This run uses the ASAP7 PDK with modified .lib files. The gates' delay, capacitance and power values were changed, so the results differ from those of the original ASAP7. The other PDK files (.lef, .gds, wire RC) are unchanged.

`src/rtl/bcd_updown_counter.sv`:
```
// Multi-digit BCD up/down counter with clear, clamped parallel load and wrap/load-error pulses.
// Optional feature: define BCD_SATURATE_EN to saturate at all-9s/all-0s instead of wrapping.
module bcd_digit (
    input  logic [3:0] cur,
    input  logic       up,
    input  logic       step,
    output logic [3:0] nxt,
    output logic       is9,
    output logic       is0
);
    assign is9 = (cur == 4'd9);
    assign is0 = (cur == 4'd0);

    always_comb begin
        nxt = cur;
        if (step) begin
            if (up) nxt = is9 ? 4'd0 : cur + 4'd1;
            else    nxt = is0 ? 4'd9 : cur - 4'd1;
        end
    end
endmodule

module bcd_updown_counter #(
    parameter int DIGITS = 4
) (
    input  logic                  clk,
    input  logic                  reset_n,
    input  logic                  clear,
    input  logic                  load,
    input  logic                  counter_on,
    input  logic                  count_up,
    input  logic [4*DIGITS-1:0]   data_in,
    output logic [4*DIGITS-1:0]   count,
    output logic                  tc,
    output logic                  wrap,
    output logic                  load_err
);
    logic [4*DIGITS-1:0] count_q, count_d, step_val, ld_val;
    logic                wrap_q, wrap_d, load_err_q, load_err_d;
    logic [DIGITS-1:0]   is9, is0, step_en;
    logic [DIGITS:0]     run9, run0;
    logic                ld_bad, do_step;

    // run9[i]/run0[i]: every digit below i is 9 / 0, i.e. the carry/borrow into digit i
    always_comb begin
        run9[0] = 1'b1;
        run0[0] = 1'b1;
        for (int i = 0; i < DIGITS; i++) begin
            run9[i+1] = run9[i] & is9[i];
            run0[i+1] = run0[i] & is0[i];
        end
    end

    assign tc = count_up ? run9[DIGITS] : run0[DIGITS];

`ifdef BCD_SATURATE_EN
    assign do_step = counter_on & ~tc;
`else
    assign do_step = counter_on;
`endif

    for (genvar i = 0; i < DIGITS; i++) begin : g_dig
        assign step_en[i] = do_step & (count_up ? run9[i] : run0[i]);
        bcd_digit u_dig (
            .cur  (count_q[4*i +: 4]),
            .up   (count_up),
            .step (step_en[i]),
            .nxt  (step_val[4*i +: 4]),
            .is9  (is9[i]),
            .is0  (is0[i])
        );
    end

    always_comb begin
        ld_val = '0;
        ld_bad = 1'b0;
        for (int i = 0; i < DIGITS; i++) begin
            if (data_in[4*i +: 4] > 4'd9) begin
                ld_val[4*i +: 4] = 4'd9;
                ld_bad           = 1'b1;
            end else begin
                ld_val[4*i +: 4] = data_in[4*i +: 4];
            end
        end
    end

    always_comb begin
        count_d    = count_q;
        wrap_d     = 1'b0;
        load_err_d = 1'b0;
        if (clear) begin
            count_d = '0;
        end else if (load) begin
            count_d    = ld_val;
            load_err_d = ld_bad;
        end else if (counter_on) begin
            count_d = step_val;
`ifndef BCD_SATURATE_EN
            wrap_d  = tc;
`endif
        end
    end

    always_ff @(posedge clk or negedge reset_n) begin
        if (!reset_n) begin
            count_q    <= '0;
            wrap_q     <= 1'b0;
            load_err_q <= 1'b0;
        end else begin
            count_q    <= count_d;
            wrap_q     <= wrap_d;
            load_err_q <= load_err_d;
        end
    end

    assign count    = count_q;
    assign wrap     = wrap_q;
    assign load_err = load_err_q;
endmodule

```
`config.mk`:
```
export PLATFORM = asap7
export DESIGN_NAME = bcd_updown_counter
export DESIGN_NICKNAME = d
export VERILOG_FILES = /design/src/rtl/bcd_updown_counter.sv
export SDC_FILE = /design/constraint.sdc
export NUM_CORES = 1
export LEC_CHECK = 0
export BUFFER_PORTS_ARGS = -buffer_cell BUFx2_ASAP7_75t_R
export CAP_MARGIN = 20
export CELL_PAD_IN_SITES_DETAIL_PLACEMENT = 2
export CELL_PAD_IN_SITES_GLOBAL_PLACEMENT = 2
export CORE_UTILIZATION = 36
export CORNER = TC
export CTS_CLUSTER_SIZE = 20
export DETAILED_ROUTE_END_ITERATION = 7
export PLACE_DENSITY_LB_ADDON = 0.3
export SYNTH_ARGS = -nofsm -noshare
export SYNTH_HDL_FRONTEND = slang
export SYNTH_SLANG_ARGS = --single-unit
export TC_NLDM_LIB_FILES = /design/modified/asap7sc7p5t_AO_RVT_TT_nldm_211120.lib /design/modified/asap7sc7p5t_INVBUF_RVT_TT_nldm_220122.lib /design/modified/asap7sc7p5t_OA_RVT_TT_nldm_211120.lib /design/modified/asap7sc7p5t_SIMPLE_RVT_TT_nldm_211120.lib /design/modified/asap7sc7p5t_SEQ_RVT_TT_nldm_220123.lib
export TNS_END_PERCENT = 10
```
`constraint.sdc`:
```
# times in ps, capacitances in fF
create_clock -name clk -period 370 [get_ports clk]
set_input_delay 37 -clock clk [delete_from_list [all_inputs] [get_ports clk]]
set_output_delay 37 -clock clk [all_outputs]
set_load 10 [all_outputs]
```
`asap7_excerpts/config.mk`:
```
# Excerpt of asap7/config.mk
# A value set with ?= is a default, which the design's own settings replace.
export DONT_USE_CELLS          = *x1p*_ASAP7* *xp*_ASAP7*
export DONT_USE_CELLS          += SDF* ICG*
export PLACE_DENSITY ?= 0.60
export MIN_ROUTING_LAYER       ?= M2
export MIN_CLK_ROUTING_LAYER   ?= M4
export MAX_ROUTING_LAYER       ?= M7
```
`asap7_excerpts/tech.lef`:
```
# Excerpt of asap7/lef/asap7_tech_1x_201209.lef
LAYER M2
  TYPE ROUTING ;
  DIRECTION HORIZONTAL ;
  WIDTH 0.018 ;
  PITCH 0.045 0.036 ;
END M2
LAYER M3
  TYPE ROUTING ;
  DIRECTION VERTICAL ;
  PITCH 0.036 ;
  WIDTH 0.018 ;
END M3
LAYER M4
  TYPE ROUTING ;
  DIRECTION HORIZONTAL ;
  PITCH 0.048 ;
  WIDTH 0.024 ;
END M4
LAYER M5
  TYPE ROUTING ;
  DIRECTION VERTICAL ;
  PITCH 0.048 ;
  WIDTH 0.024 ;
END M5
LAYER M6
  TYPE ROUTING ;
  DIRECTION HORIZONTAL ;
  PITCH 0.064 ;
  WIDTH 0.032 ;
END M6
LAYER M7
  TYPE ROUTING ;
  DIRECTION VERTICAL ;
  PITCH 0.064 ;
  WIDTH 0.032 ;
  TYPE ROUTING ;
  DIRECTION VERTICAL ;
END M7
# Excerpt of asap7/lef/asap7sc7p5t_28_R_1x_220121a.lef
SITE asap7sc7p5t
  CLASS CORE ;
  SIZE 0.054 BY 0.270 ;
END asap7sc7p5t
```
`asap7_excerpts/setRC.tcl`:
```
# Excerpt of asap7/setRC.tcl
# Resistance in kohm and capacitance in fF, per um of wire. Final timing uses extracted values instead.
set_layer_rc -layer M2 -resistance 4.62311E-02 -capacitance 1.84542E-01
set_layer_rc -layer M3 -resistance 3.63251E-02 -capacitance 1.53955E-01
set_layer_rc -layer M4 -resistance 2.03083E-02 -capacitance 1.89434E-01
set_layer_rc -layer M5 -resistance 1.93005E-02 -capacitance 1.71593E-01
set_layer_rc -layer M6 -resistance 1.18619E-02 -capacitance 1.76146E-01
set_layer_rc -layer M7 -resistance 1.25311E-02 -capacitance 1.47030E-01
set_wire_rc -signal -resistance 3.23151E-02 -capacitance 1.73323E-01
set_wire_rc -clock -resistance 5.13971E-02 -capacitance 1.44549E-01
```
`asap7_excerpts/modified/cells.lib`:
```
/* Modified .lib (not the original ASAP7 values) */
/* An excerpt, not the whole library; the values are the modified ones that the flow read. Cells:
   for some kinds of gate, the type with the most instances after synthesis of the first run. Some
   cells of the worst setup path after synthesis of the first run are included. Some of that path's
   arcs have their delay table, with only the index points near the path's slews and loads. Further
   tables are examples, with their first few index points only. Units and nominal conditions, the
   same in each file, are given once. Other cells, attributes and tables are omitted. */
/* /design/modified/asap7sc7p5t_AO_RVT_TT_nldm_211120.lib (modified) */
library (asap7sc7p5t_AO_RVT_TT_nldm_211120) {
  delay_model : table_lookup;
  capacitive_load_unit (1,ff);
  leakage_power_unit : "1pW";
  time_unit : "1ps";
  voltage_unit : "1V";
  nom_voltage : 0.7;
  lu_table_template (delay_template_7x7_x1) {
    variable_1 : input_net_transition;
    variable_2 : total_output_net_capacitance;
  }
  cell (AO21x1_ASAP7_75t_R) {
    area : 0.08748;
    leakage_power () {
      value : 98.2797;
    }
    pin (Y) {
      direction : output;
      function : "(A1 * A2) + (B)";
      timing () {
        related_pin : "A1";
        timing_sense : positive_unate;
        timing_type : combinational;
        cell_rise (delay_template_7x7_x1) {
          index_1 ("5, 10, 20");
          index_2 ("0.72, 1.44");
          values ( \
            "20.1942, 24.1578", \
            "21.536, 25.4977", \
            "24.0008, 27.9667" \
          );
        }
      }
    }
    pin (A1) {
      direction : input;
      capacitance : 0.4337;
    }
    pin (A2) {
      direction : input;
      capacitance : 0.444616;
    }
    pin (B) {
      direction : input;
      capacitance : 0.445175;
    }
  }
}
/* /design/modified/asap7sc7p5t_INVBUF_RVT_TT_nldm_220122.lib (modified) */
library (asap7sc7p5t_INVBUF_RVT_TT_nldm_211120) {
  lu_table_template (delay_template_7x7_x1) {
    variable_1 : input_net_transition;
    variable_2 : total_output_net_capacitance;
  }
  cell (BUFx2_ASAP7_75t_R) {
    area : 0.0729;
    leakage_power () {
      value : 175.99;
    }
    pin (Y) {
      direction : output;
      function : "A";
      timing () {
        related_pin : "A";
        timing_sense : positive_unate;
        timing_type : combinational;
        cell_rise (delay_template_7x7_x1) {
          index_1 ("5, 10");
          index_2 ("1.44, 2.88");
          values ( \
            "29.822, 35.6608", \
            "32.9525, 38.6685" \
          );
        }
      }
    }
    pin (A) {
      direction : input;
      capacitance : 0.55565;
    }
  }
  cell (INVx1_ASAP7_75t_R) {
    area : 0.04374;
    leakage_power () {
      value : 81.8541;
    }
    pin (Y) {
      direction : output;
      function : "!A";
      timing () {
        related_pin : "A";
        timing_sense : negative_unate;
        timing_type : combinational;
        cell_rise (delay_template_7x7_x1) {
          index_1 ("40, 80, 160");
          index_2 ("5.76, 11.52, 23.04");
          values ( \
            "45.1569, 70.6397, 121.812", \
            "61.3811, 88.0871, 139.024", \
            "84.491, 119.893, 174.028" \
          );
        }
      }
    }
    pin (A) {
      direction : input;
      capacitance : 0.52074;
    }
  }
}
/* /design/modified/asap7sc7p5t_OA_RVT_TT_nldm_211120.lib (modified) */
library (asap7sc7p5t_OA_RVT_TT_nldm_211120) {
  lu_table_template (delay_template_7x7_x1) {
    variable_1 : input_net_transition;
    variable_2 : total_output_net_capacitance;
  }
  power_lut_template (power_template_7x7_x1) {
    variable_1 : input_transition_time;
    variable_2 : total_output_net_capacitance;
  }
  cell (OA21x2_ASAP7_75t_R) {
    area : 0.10206;
    leakage_power () {
      value : 176.044;
    }
    pin (Y) {
      direction : output;
      function : "(A1 * B) + (A2 * B)";
      timing () {
        related_pin : "A2";
        timing_sense : positive_unate;
        timing_type : combinational;
        cell_rise (delay_template_7x7_x1) {
          index_1 ("20, 40");
          index_2 ("5.76, 11.52, 23.04");
          values ( \
            "36.8998, 49.2821, 73.3902", \
            "42.648, 55.0108, 79.1628" \
          );
        }
      }
      internal_power () {
        related_pin : "B";
        when : "(!A1 * A2)";
        rise_power (power_template_7x7_x1) {
          index_1 ("5, 10, 20");
          index_2 ("1.44, 2.88");
          values ( \
            "0.173348, 0.181725", \
            "0.169653, 0.177777", \
            "0.165476, 0.169238" \
          );
        }
      }
    }
    pin (A1) {
      direction : input;
      capacitance : 0.637887;
    }
    pin (A2) {
      direction : input;
      capacitance : 0.672625;
    }
    pin (B) {
      direction : input;
      capacitance : 0.658552;
    }
  }
}
/* /design/modified/asap7sc7p5t_SIMPLE_RVT_TT_nldm_211120.lib (modified) */
library (asap7sc7p5t_SIMPLE_RVT_TT_nldm_211120) {
  lu_table_template (delay_template_7x7_x1) {
    variable_1 : input_net_transition;
    variable_2 : total_output_net_capacitance;
  }
  power_lut_template (power_template_7x7_x1) {
    variable_1 : input_transition_time;
    variable_2 : total_output_net_capacitance;
  }
  cell (AND3x2_ASAP7_75t_R) {
    area : 0.10206;
    pin (Y) {
      direction : output;
      function : "(A * B * C)";
      timing () {
        related_pin : "B";
        timing_sense : positive_unate;
        timing_type : combinational;
        cell_rise (delay_template_7x7_x1) {
          index_1 ("40, 80, 160");
          index_2 ("1.44, 2.88");
          values ( \
            "43.2998, 48.4211", \
            "51.7043, 57.0279", \
            "63.6035, 69.1392" \
          );
        }
      }
    }
    pin (A) {
      direction : input;
      capacitance : 0.555031;
    }
    pin (B) {
      direction : input;
      capacitance : 0.517757;
    }
    pin (C) {
      direction : input;
      capacitance : 0.549067;
    }
  }
  cell (AND4x1_ASAP7_75t_R) {
    area : 0.10206;
    leakage_power () {
      value : 99.498;
    }
    pin (Y) {
      direction : output;
      function : "(A * B * C * D)";
      internal_power () {
        related_pin : "D";
        rise_power (power_template_7x7_x1) {
          index_1 ("5, 10");
          index_2 ("0.72, 1.44");
          values ( \
            "0.0956356, 0.0990217", \
            "0.0926141, 0.0959057" \
          );
        }
      }
    }
    pin (A) {
      direction : input;
      capacitance : 0.558943;
    }
    pin (B) {
      direction : input;
      capacitance : 0.51937;
    }
    pin (C) {
      direction : input;
      capacitance : 0.516346;
    }
    pin (D) {
      direction : input;
      capacitance : 0.533712;
    }
  }
  cell (AND5x1_ASAP7_75t_R) {
    area : 0.11664;
    pin (Y) {
      direction : output;
      function : "(A * B * C * D * E)";
      timing () {
        related_pin : "C";
        timing_sense : positive_unate;
        timing_type : combinational;
        cell_rise (delay_template_7x7_x1) {
          index_1 ("80, 160");
          index_2 ("5.76, 11.52, 23.04");
          values ( \
            "87.0509, 115.765, 171.094", \
            "98.0231, 127.003, 182.706" \
          );
        }
      }
      timing () {
        related_pin : "E";
        timing_sense : positive_unate;
        timing_type : combinational;
        cell_rise (delay_template_7x7_x1) {
          index_1 ("20, 40, 80");
          index_2 ("5.76, 11.52");
          values ( \
            "76.4822, 104.959", \
            "79.5709, 108.071", \
            "84.5118, 113.072" \
          );
        }
      }
    }
    pin (A) {
      direction : input;
      capacitance : 0.484527;
    }
    pin (B) {
      direction : input;
      capacitance : 0.439602;
    }
    pin (C) {
      direction : input;
      capacitance : 0.43873;
    }
    pin (D) {
      direction : input;
      capacitance : 0.440083;
    }
    pin (E) {
      direction : input;
      capacitance : 0.474723;
    }
  }
  cell (NAND2x1_ASAP7_75t_R) {
    area : 0.08748;
    leakage_power () {
      value : 83.9367;
    }
    pin (Y) {
      direction : output;
      function : "(!A) + (!B)";
      timing () {
        related_pin : "A";
        timing_sense : negative_unate;
        timing_type : combinational;
        cell_rise (delay_template_7x7_x1) {
          index_1 ("5, 10");
          index_2 ("0.72, 1.44");
          values ( \
            "18.575, 23.8809", \
            "21.6456, 27.1257" \
          );
        }
      }
    }
    pin (A) {
      direction : input;
      capacitance : 1.0694;
    }
    pin (B) {
      direction : input;
      capacitance : 1.06956;
    }
  }
  cell (NOR2x1_ASAP7_75t_R) {
    area : 0.08748;
    leakage_power () {
      value : 64.009;
    }
    pin (Y) {
      direction : output;
      function : "(!A * !B)";
      timing () {
        related_pin : "A";
        timing_sense : negative_unate;
        timing_type : combinational;
        cell_rise (delay_template_7x7_x1) {
          index_1 ("5, 10, 20");
          index_2 ("0.72, 1.44");
          values ( \
            "16.6181, 21.6417", \
            "19.3104, 24.3736", \
            "23.5849, 29.219" \
          );
        }
      }
    }
    pin (A) {
      direction : input;
      capacitance : 0.971319;
    }
    pin (B) {
      direction : input;
      capacitance : 0.986665;
    }
  }
  cell (OR3x1_ASAP7_75t_R) {
    area : 0.08748;
    leakage_power () {
      value : 154.107;
    }
    pin (Y) {
      direction : output;
      function : "(A) + (B) + (C)";
      timing () {
        related_pin : "A";
        timing_sense : positive_unate;
        timing_type : combinational;
        cell_rise (delay_template_7x7_x1) {
          index_1 ("5, 10, 20");
          index_2 ("0.72, 1.44, 2.88");
          values ( \
            "23.6824, 29.1297, 39.4816", \
            "26.6651, 32.1021, 42.4704", \
            "31.7826, 37.2328, 47.6125" \
          );
        }
      }
    }
    pin (A) {
      direction : input;
      capacitance : 0.449547;
    }
    pin (B) {
      direction : input;
      capacitance : 0.420327;
    }
    pin (C) {
      direction : input;
      capacitance : 0.420544;
    }
  }
  cell (TIEHIx1_ASAP7_75t_R) {
    area : 0.04374;
    leakage_power () {
      value : 1.03466;
    }
    pin (H) {
      direction : output;
      function : "1";
    }
  }
  cell (XNOR2x2_ASAP7_75t_R) {
    area : 0.16038;
    leakage_power () {
      value : 191.595;
    }
    pin (Y) {
      direction : output;
      function : "(A * B) + (!A * !B)";
      timing () {
        related_pin : "A";
        timing_sense : positive_unate;
        timing_type : combinational;
        when : "B";
        cell_rise (delay_template_7x7_x1) {
          index_1 ("5, 10, 20");
          index_2 ("1.44, 2.88");
          values ( \
            "25.4723, 29.7711", \
            "26.8153, 31.1136", \
            "29.4304, 33.7144" \
          );
        }
      }
    }
    pin (A) {
      direction : input;
      capacitance : 1.07965;
    }
    pin (B) {
      direction : input;
      capacitance : 1.04379;
    }
  }
}
/* /design/modified/asap7sc7p5t_SEQ_RVT_TT_nldm_220123.lib (modified) */
library (asap7sc7p5t_SEQ_RVT_TT_nldm_220123) {
  lu_table_template (delay_template_7x7) {
    variable_1 : input_net_transition;
    variable_2 : total_output_net_capacitance;
  }
  power_lut_template (passive_power_template_7x1) {
    variable_1 : input_transition_time;
  }
  cell (DFFASRHQNx1_ASAP7_75t_R) {
    area : 0.37908;
    leakage_power () {
      value : 369.35;
    }
    pin (QN) {
      direction : output;
      function : "IQN";
      timing () {
        related_pin : "CLK";
        timing_sense : non_unate;
        timing_type : rising_edge;
        cell_fall (delay_template_7x7) {
          index_1 ("5, 10, 20");
          index_2 ("2.88, 5.76");
          values ( \
            "69.2326, 83.0647", \
            "71.0138, 84.8457", \
            "74.4754, 88.3098" \
          );
        }
      }
    }
    pin (CLK) {
      direction : input;
      capacitance : 0.370319;
      internal_power () {
        when : "(!D * !RESETN * !SETN * !QN)";
        rise_power (passive_power_template_7x1) {
          index_1 ("5, 10, 20");
          values ( \
            "0.18157, 0.179593, 0.176275" \
          );
        }
      }
    }
    pin (D) {
      direction : input;
      capacitance : 0.449343;
    }
    pin (RESETN) {
      direction : input;
      capacitance : 0.591832;
    }
    pin (SETN) {
      direction : input;
      capacitance : 0.86356;
    }
    ff (IQN,IQNN) {
      clear : "!SETN";
      clocked_on : "CLK";
      next_state : "!D";
      preset : "!RESETN";
    }
  }
}
```
The following results are with the modified .lib, not the original.
# --- Cells and area after synthesis of the first run, for the excerpt's cell types ---
synth_cells_by_type:
  columns: ["cell", "n", "area_um2"]
  rows:
  - ["INVx1", 27, 1.181]
  - ["OA21x2", 19, 1.939]
  - ["DFFASRHQNx1", 18, 6.823]
  - ["AO21x1", 17, 1.487]
  - ["AND4x1", 15, 1.531]
  - ["NOR2x1", 13, 1.137]
  - ["OR3x1", 13, 1.137]
  - ["BUFx2", 10, 0.729]
  - ["NAND2x1", 8, 0.700]
  - ["AND5x1", 6, 0.700]
  - ["XNOR2x2", 3, 0.481]
  - ["AND3x2", 1, 0.102]
  - ["TIEHIx1", 1, 0.044]
  - ["other types (26)", 88, 10.775]
  - ["all cells", 239, 28.766]

# --- Cell delays on the worst setup path before layout of the first run ---
# OpenSTA, ideal clock, no wires.
synth_launch:
  path_type: "register to register"
  launch_clock_arrival_ps: 0.0
synth_arcs:
  columns: ["cell", "arc", "edges", "input_slew_ps", "fanout", "load_fF", "cell_delay_ps"]
  rows:
  - ["DFFASRHQNx1", "CLK -> QN", "rise -> fall", 0.0, 7, 3.95, 72.6]
  - ["INVx1", "A -> Y", "fall -> rise", 46.3, 7, 12.67, 78.5]
  - ["AND5x1", "C -> Y", "rise -> rise", 129.5, 2, 0.84, 69.2]
  - ["AND5x1", "E -> Y", "rise -> rise", 24.0, 1, 0.67, 51.9]
  - ["OA21x2", "A2 -> Y", "rise -> rise", 22.0, 2, 10.52, 47.7]
  - ["AND3x2", "B -> Y", "rise -> rise", 53.7, 1, 0.45, 42.6]
synth_capture:
  t_arrival_ps: 362.5
  required_ps: 346.7
  path_slack_ps: -15.7

The following results are with the modified .lib, not the original.
==> reports/metrics.yaml, run 1 <==
outcome:
  status: "complete, but fails checks"
  violations: "setup timing"
yosys:
  synth_top_area_cell: "DFFASRHQNx1"
  syn_avg_cell_area_um2: 0.120
  synthCells: 239
  ys_async_sr_fraction: 1.00
  synth_top_area_frac: 0.237
  yosys_warnings: 1
  synthTopCellsByArea: "DFFASRHQNx1 (24%), OA21x2 (6.7%), AND4x1 (5.3%), AO21x1 (5.2%), INVx1 (4.1%)"
  ys.flop_type: "DFFASRHQNx1"
  ys_types: 39
  synth_area_um2: 28.8
  ys_seq_area_frac: 0.237
  synth_seq_cells: 18
cts:
  clock-sinks: 18
  cts_root_buf: "BUFx2"
  clk_latency_ps: 83
  htree_levels: 1
  cts_buffers: 3
  cts_max_path_buffers: 2
  clk_pin_slew_ps: 54
  cts_tree: "built"
worst_setup_path:
  cpLargestDelayFamily: "simple AND/OR/NAND/NOR gates"
  cp_num_buf_inv: 1
  critical_path.slowest_cell: "DFFASRHQNx1"
  cp.required_ps: 333
  crit_type: "reg2out"
  cp_slowest_stage_delay_ps: 83
  rr_worst_depth: 6
  start_kind: "register"
  timing.rr.start: "count[3]"
  crit_path_max_fanout: 4
  crit_path_end_kind: "primary output"
  reg2reg_slack_ps: 18
  cp.arrival_ps: 395
  cp_common_cell: "AND5x1"
  r2r_end: "count[15]"
  critical_path.cell_chain: "AND4x1 -> AND5x1 -> AND5x1 -> OA21x2 -> BUFx6f"
floorplanning:
  fp.dieW_um: 10.9
  start_util: 0.374
  core_um2: 77.0
  num_rows: 32
  die_h_um: 10.9
  io_pins: 41
  die_area_um2: 120
grt:
  grt_usage: 0.0828
  grt_pass1_wl_um: 1290
  grt_max_degree: 19
  grt_pass1_vias: 2573
  overflow: 0
timing:
  finalHoldViolCount: 0
  worst_slew_pin_slew_ps: 163
  clock_skew_ps: 6.68
  slew_headroom: 0.490
  min_period_ps: 432
  setup_viol: 1
  finalWorstSetupSlack_ps: -61.6
  fmaxAchievable_mhz: 2320
  rsz0062_at_grt: "true"
  slew_violations: 0
  finalCritPeriodShare: 1.17
placement:
  place_congestion: 0.551
  dp_hpwl_um: 644
  portBuffers: 40
  dp.cells: 363
pwr:
  p_seq_frac: 0.227
  clkPwrFrac: 0.157
  power.density_nw_per_um2: 4950
  swShare: 0.521
  leakage_nw: 33.2
  p_switching_mw: 0.0937
  p_comb_frac: 0.617
  peakVddDrop_uv: 910
  internal_power_mw: 0.0861
routing:
  ant_nets: 0
  wirelength_um: 824
  remaining_drc_errors: 0
  wl_per_cell_um: 2.19
  drt_iter0_markers: 37
  vias_per_cell: 7.03
  vias: 2642
  firstDrtPassIters: 3
finish:
  area_growth_pct: 26.4
  fin_util: 0.472
  regArea_um2: 6.82
  nFillCells: 547
  multi_input_area_um2: 18.9
  nNetsFinal: 335
  drive_gt1_frac: 0.462
  fin_cells: 376
  diodes: 0
hold_path:
  min-delay-path-class: "in2async"
flow_run:
  cap_violations: 0
==> flip-flops by register name (all words and copies together) (netlist names) <==
register	count
load_err	1
wrap	1
count	16
==> cells by family after synthesis <==
group,after synthesis,synth area share
AO/OA/AOI/OAI,78,0.334
XOR/XNOR,6,0.0335
buffers and inverters,50,0.107
flip-flops,18,0.237
other,1,0.00152
AND/OR/NAND/NOR,86,0.287
==> worst max-delay path by stage <==
stage                end  slack [ps]  cells past startpoint     start
floorplan           wrap           2                      6  count[4]
global placement      tc           5                      5  count[3]
detailed placement    tc         0.4                      5  count[3]
CTS                   tc         -62                      5  count[3]
global route          tc         -75                      5  count[3]
finish                tc         -62                      5  count[3]
==> power by group through the flow <==
stage          Clock (mW)  Combinational [mW]  Sequential, mW
6_report           0.0281               0.111          0.0408
5_1_grt            0.0308               0.115          0.0413
4_1_cts            0.0286               0.110          0.0405
3_5_place_dp            0               0.107          0.0417
3_3_place_gp            0               0.106          0.0416
2_1_floorplan           0              0.0897          0.0356
==> metrics by stage <==
stage               instance area (µm²)  power [mW]  hold slack [ps]  setup slack (ps)  TNS (ps)
finish                             36.3       0.180             2.05             -61.6     -61.6
global route                       36.3       0.187             1.65             -74.9     -74.9
CTS                                36.0       0.179             2.34             -61.6     -61.6
detailed placement                 34.9       0.149             71.7             0.397         0
global placement                   34.9       0.147             71.2              5.30         0
floorplan                          29.6       0.125             15.2              2.26         0
==> routing by layer <==
layer	part of all wire	wire length, µm	up-vias	GRT usage
M6	0	0	0	0
M7	0	0	-	0
M2	0.42	346	1501	0.194
M4	0.055	45	19	0.0160
M5	0.027	22	0	0.0200
M3	0.50	410	120	0.170
M1	-	-	1002	-
==> placed cells by master (no fill, tap or decap), types with 3 or more instances in the layout <==
cell type,instances
BUFx3,20
OR2x2,6
NOR2x1,12
AO21x1,17
AO31x2,4
AOI22x1,4
OA21x2,19
BUFx2,45
AND5x1,6
INVx1,23
AND4x1,15
OR4x1,7
OAI21x1,8
AND2x2,7
OR3x1,13
DFFASRHQNx1,18
INVx2,6
XNOR2x2,3
OA211x2,10
TIEHIx1,18
AOI211x1,5
NAND2x1,8
AND3x1,7
BUFx6f,9
XOR2x2,3
==> cells in the mapped netlist (2+ instances only) <==
cell type     n
AO32x1        2
DFFASRHQNx1  18
OR3x1        13
AND4x1       15
OAI21x1       8
BUFx6f        2
INVx1        27
NOR2x1       13
NAND2x1       8
OA33x2        2
OR2x2         6
AOI211x1      5
AO21x1       17
BUFx2        10
INVx2         3
XNOR2x2       3
AND2x2        7
OA211x2      10
AND5x1        6
AO31x2        4
BUFx3         7
AND3x1        7
AOI22x1       4
OR4x1         7
OA21x2       19
XOR2x2        3
==> cell type report <==
class                           instances  area share
Multi-Input combinational cell        170       0.519
Sequential cell                        18       0.188
Timing Repair Buffer                   72       0.172
Tap cell                               64      0.0513
Inverter                               30      0.0393
Tie cell                               18      0.0217
Clock buffer                            4     0.00923
==> what timing repair did <==
item | in CTS | in global routing
endpoints found under the setup margin | 6 | 8
hold endpoints to repair | 22 | 1
setup buffers | 2 | 0
gates resized for setup | 9 | 8
pin swaps | 3 | 1
hold buffers | 6 | 1
Power figures use the tool's default switching activity.
==> run 2, diff against run 1 <==
Settings changed: PLACE_DENSITY from default to 0.86, PLACE_DENSITY_LB_ADDON 0.3 to default.
The following results are with the modified .lib, not the original.
==> reports/metrics.yaml, run 2 (synthesized netlist as in run 1, its figures left out) <==
outcome:
  status: "complete, but fails checks"
  violations: "setup timing"
pwr:
  clkPwrFrac: 0.134  # -0.023
  p_seq_frac: 0.244  # +0.017
  p_comb_frac: 0.622  # +0.005
  power.density_nw_per_um2: 4830  # -2.4%
  swShare: 0.536  # +0.0145
  p_switching_mw: 0.0914  # -2.4%
  peakVddDrop_uv: 859  # -5.6%
  internal_power_mw: 0.0792  # -8.0%
  leakage_nw: 30.9  # -6.9%
cts:
  cts_buffers: 3  # unchanged
  cts_tree: "built"
  htree_levels: 1  # unchanged
  clock-sinks: 18  # unchanged
  cts_root_buf: "BUFx2"
  clk_pin_slew_ps: 51  # -3 ps
  cts_max_path_buffers: 2  # unchanged
  clk_latency_ps: 82  # about the same
finish:
  nFillCells: 548  # +0.18%
  multi_input_area_um2: 18.8  # -0.31%
  regArea_um2: 6.82  # unchanged
  largest_reg_flops: 16  # unchanged
  drive_gt1_frac: 0.443  # -0.0189
  diodes: 0  # unchanged
  final_cell_mix: "BUFx2 (43), INVx1 (24), BUFx3 (22), OA21x2 (19)"
  fin_util: 0.459  # -0.0131
  area_growth_pct: 22.9
  layout.cells.most_common: "BUFx2"
  nNetsFinal: 329  # -1.8%
placement:
  place_congestion: 0.557  # +1.1%
  portBuffers: 40  # unchanged
  dp_hpwl_um: 643  # about the same
grt:
  grt_pass1_vias: 2575  # +0.078%
  overflow: 0  # unchanged
  grt_pass1_wl_um: 1290  # -0.39%
  grt_max_degree: 19  # unchanged
  grt_usage: 0.0828  # about the same
routing:
  wl_m3_um: 396  # -3.4%
  remaining_drc_errors: 0  # unchanged
  firstDrtPassIters: 3  # unchanged
  wl_per_cell_um: 2.19  # about the same
  drt_iter0_markers: 78  # +110%
  wl_m2_um: 327  # -5.5%
  vias_per_cell: 7.04  # +0.12%
  wl_m4_um: 64  # +42%
  wirelength_um: 808  # -1.9%
  ant_nets: 0  # unchanged
  vias: 2596  # -1.7%
hold_path:
  min-delay-path-class: "in2reg"
  min_path_cells: 3
  holdCritStartpoint: "data_in[3]"
  min_to: "count[3]"
floorplanning:
  io_pins: 41  # unchanged
  num_rows: 32  # unchanged
  core_um2: 77.0  # unchanged
  fp.dieW_um: 10.9  # unchanged
  die_h_um: 10.9  # unchanged
  start_util: 0.374  # unchanged
  die_area_um2: 120  # unchanged
worst_setup_path:
  critical_path.cell_chain: "AND4x1 -> AND5x1 -> AND5x1 -> OA21x2 -> BUFx6f"
  reg2reg_slack_ps: 15  # -3 ps
  cp_slowest_stage_delay_ps: 80  # -3 ps
  start_kind: "register"
  r2r_end: "count[11]"
  crit_type: "reg2out"
  critical_path.slowest_cell: "DFFASRHQNx1"
  cp.arrival_ps: 390  # -5 ps
  timing.rr.start: "count[0]"
  rr_worst_depth: 6  # unchanged
  critPathLaunch: "count[0]"
  cp_common_cell: "AND5x1"
  crit_path_end_kind: "primary output"
  crit_path_max_fanout: 3  # -1
  cp.required_ps: 333  # about the same
timing:
  fmaxAchievable_mhz: 2340  # +1.1%
  slew_headroom: 0.531  # +0.0404
  finalHoldViolCount: 0  # unchanged
  finalCritPeriodShare: 1.15  # -0.0128
  finalWorstSetupSlack_ps: -56.9  # +4.74 ps
  worst_slew_pin_slew_ps: 150  # -12.9 ps
  min_period_ps: 427  # -4.74 ps
  slew_violations: 0  # unchanged
  hold_ws_ps: 0.757  # -1.30 ps
  clock_skew_ps: 5.69  # -0.991 ps
  setup_viol: 1  # unchanged
  rsz0062_at_grt: "true"
flow_run:
  cap_violations: 0  # unchanged
-- run 2: cell types whose count changed in the layout (fill, tap and decap cells not counted), sizes merged --
cell and delta:
BUF -7
-- run 2: timing repair --
item | in CTS | in global routing
hold buffers | 4 | 0
pin swaps | 0 | 3
endpoints found under the hold margin | 22 | 0
setup buffers | 1 | 0
setup endpoints to repair | 2 | 4
gates cloned | 0 | 0
gates resized for setup | 6 | 4
-- run 2: stage by stage --
step	instances	cell area [µm²]	TNS, ps	power (mW)	setup slack, ps
2_1_floorplan	256	29.6	0	0.125	2.26
3_3_place_gp	361	34.5	0	0.146	15.2
3_5_place_dp	361	34.5	0	0.147	3.86
4_1_cts	369	35.3	-56.5	0.170	-56.5
5_1_grt	369	35.3	-64.4	0.177	-64.4
6_report	369	35.3	-56.9	0.171	-56.9
-- run 2: per-layer routing --
metal,global-route usage,vias up,part of all wire
M1,-,989,-
M2,0.193,1452,0.40
M3,0.170,135,0.49
M4,0.0146,20,0.079
M5,0.0221,0,0.025
M6,0,0,0
M7,0,-,0
-- run 2: worst max path at each step --
stage	endpoint	slack (ps)	cells after the start
2_1_floorplan	wrap	2	6
4_1_cts	tc	-57	5
3_3_place_gp	tc	15	6
6_report	tc	-57	5
3_5_place_dp	count[12]	4	7
5_1_grt	tc	-64	5
-- run 2: critical path: cells and delay by family, from the launching register on --
family	cells	cell delay [ps]
flops	1	80
buf+inv	1	41
simple gates	3	157
compound gates	1	28
-- run 2: area by class of cell --
class	count	share of cell area
flip-flops and latches	18	0.193
tie cells	18	0.0223
inverters	30	0.0408
multi-input cells	170	0.532
well taps	64	0.0528
clock buffers	3	0.00619
repair buffers	66	0.153
-- run 2: power by group through the flow --
stage                     registers, mW  clock network, mW  logic (mW)
after detailed placement         0.0425                  0       0.104
after global placement           0.0423                  0       0.103
after global routing             0.0423             0.0240       0.111
final                            0.0416             0.0228       0.106
after floorplan                  0.0356                  0      0.0897
after CTS                        0.0416             0.0224       0.106
==> run 3, diff against run 2 <==
--- a/config.mk
+++ b/config.mk
@@ -15,4 +15,5 @@
 export DETAILED_ROUTE_END_ITERATION = 7
 export PLACE_DENSITY = 0.86
+export SETUP_SLACK_MARGIN = 5.0
 export SYNTH_ARGS = -nofsm -noshare
 export SYNTH_HDL_FRONTEND = slang
==> constraint.sdc (replaced) <==
# times in ps, capacitances in fF
create_clock -name clk -period 370 [get_ports clk]
set_input_delay 37 -clock clk [delete_from_list [all_inputs] [get_ports clk]]
set_output_delay 37 -clock clk [all_outputs]
set_load 5 [all_outputs]
The following results are with the modified .lib, not the original.
==> reports/metrics.yaml, run 3 (synthesized netlist as in run 1, its figures left out) <==
pwr:
  power.density_nw_per_um2: 4620  # -4.4%
  p_seq_frac: 0.244  # about the same
  p_switching_mw: 0.0821  # -10%
  clkPwrFrac: 0.163  # +0.029
  leakage_nw: 32.6  # +5.7%
  p_total_mw: 0.167  # -2.1%
  swShare: 0.491  # -0.0443
  peakVddDrop_uv: 860  # about the same
  p_comb_frac: 0.593  # -0.029
  internal_power_mw: 0.0850  # +7.3%
outcome:
  violations: "setup timing"
  status: "complete, but fails checks"
worst_setup_path:
  cp_common_cell: "AND5x1"
  cp_num_buf_inv: 1  # unchanged
  cp.arrival_ps: 382  # -8 ps
  cpLargestDelayFamily: "simple AND/OR/NAND/NOR gates"
  worst-path-stages: 5  # unchanged
  cp_slowest_stage_delay_ps: 78  # -2 ps
  critical_path.slowest_cell: "DFFASRHQNx1"
  crit_path_max_fanout: 3  # unchanged
  crit_path_end_kind: "primary output"
  start_kind: "register"
  cp.required_ps: 333  # about the same
  crit_type: "reg2out"
  rr_worst_depth: 7  # +1
  critical_path.cell_chain: "AND4x1 -> AND5x1 -> AND5x1 -> OA21x2 -> BUFx6f"
floorplanning:
  io_pins: 41  # unchanged
  num_rows: 32  # unchanged
  die_area_um2: 120  # unchanged
  fp.dieW_um: 10.9  # unchanged
  start_util: 0.374  # unchanged
  die_h_um: 10.9  # unchanged
  core_um2: 77.0  # unchanged
cts:
  clock-sinks: 18  # unchanged
  cts_buffers: 3  # unchanged
  htree_levels: 1  # unchanged
  cts_max_path_buffers: 2  # unchanged
  cts_root_buf: "BUFx2"
  clk_latency_ps: 83  # about the same
  cts_tree: "built"
  clk_pin_slew_ps: 50  # about the same
timing:
  rsz0062_at_grt: "true"
  finalCritPeriodShare: 1.13  # -0.0215
  finalHoldViolCount: 0  # unchanged
  slew_violations: 0  # unchanged
  clock_skew_ps: 5.85  # +0.163 ps
  setup_viol: 2  # +1
  slew_headroom: 0.510  # -0.0204
  min_period_ps: 419  # -7.95 ps
  fmaxAchievable_mhz: 2390  # +1.9%
  worst_slew_pin_slew_ps: 157  # +6.53 ps
  finalWorstSetupSlack_ps: -48.9  # +7.95 ps
finish:
  layout.cells.most_common: "BUFx2"
  fin_cells: 377  # +2.2%
  nNetsFinal: 336  # +2.1%
  final_cell_mix: "BUFx2 (47), INVx1 (25), BUFx3 (21), OA21x2 (19)"
  final_area_um2: 36.2  # +2.5%
  drive_gt1_frac: 0.457  # +0.0142
  nFillCells: 547  # -0.18%
  area_growth_pct: 25.9
  largest_reg_flops: 16  # unchanged
  diodes: 0  # unchanged
routing:
  remaining_drc_errors: 0  # unchanged
  ant_nets: 0  # unchanged
  wirelength_um: 854  # +5.7%
  firstDrtPassIters: 3  # unchanged
  wl_per_cell_um: 2.27  # +3.5%
  vias: 2655  # +2.3%
  vias_per_cell: 7.04  # +0.10%
  drt_iter0_markers: 41  # -47%
flow_run:
  cap_violations: 0  # unchanged
grt:
  overflow: 0  # unchanged
  grt_usage: 0.0868  # +0.00407
  grt_max_degree: 22  # +3
  grt_pass1_wl_um: 1330  # +3.4%
  grt_pass1_vias: 2582  # +0.27%
placement:
  dp_hpwl_um: 637  # -1.0%
  place_area_um2: 34.5  # unchanged
  place_congestion: 0.563  # +1.1%
  dp.cells: 361  # unchanged
  portBuffers: 40  # unchanged
hold_path:
  min-delay-path-class: "in2async"
run 3: stage by stage:
stage                     hold slack (ps)  setup TNS (ps)   util  setup WS (ps)
after global placement               69.7               0  0.448           21.9
after global routing                 1.92            -110  0.470          -61.9
final                                2.18           -51.9  0.470          -48.9
after CTS                           0.388           -46.9  0.463          -46.9
after detailed placement             70.2               0  0.448           18.5
after floorplan                      15.2               0      -           23.3
run 3: path summary, 6_finish.rpt:
kind                             end       start  slack (ps)
hold / removal              count[5]     reset_n           2
setup / recovery                  tc    count[0]         -49
setup reg to reg           count[15]    count[0]          -3
min in group clk            count[3]  data_in[3]           3
hold reg to reg            count[10]   count[10]          86
max in group asynchronous   count[1]     reset_n         340
run 3: timing repair:
action / CTS / global route
endpoints found under the hold margin: 22 / 2
resized for setup: 5 / 8
pin swaps: 2 / 4
setup buffers: 5 / 1
hold buffers: 4 / 2
endpoints found under the setup margin: 2 / 3
run 3: layout make-up:
| class | count | area (µm²) | share of cell area |
|---|---|---|---|
| sequential | 18 | 6.82 | 0.188 |
| clock buffer | 4 | 0.335 | 0.00926 |
| multi-input combinational | 170 | 18.9 | 0.521 |
| inverter | 30 | 1.39 | 0.0382 |
| tap | 64 | 1.87 | 0.0515 |
| tie | 18 | 0.787 | 0.0217 |
| timing repair buffer | 73 | 6.15 | 0.170 |
run 3: per-layer routing:
layer	GRT usage	vias to the layer above	routed length, µm
M1	-	1004	-
M2	0.192	1500	330
M3	0.184	130	433
M4	0.0153	21	64
M5	0.0280	0	25
M6	0	0	0
M7	0	-	0
run 3: power by group through the flow:
stage,clock network (mW),logic (mW),registers (mW)
after floorplan,0,0.0787,0.0355
after global placement,0,0.0926,0.0417
after detailed placement,0,0.0938,0.0419
after CTS,0.0275,0.0969,0.0405
after global routing,0.0296,0.104,0.0414
final,0.0273,0.0991,0.0408
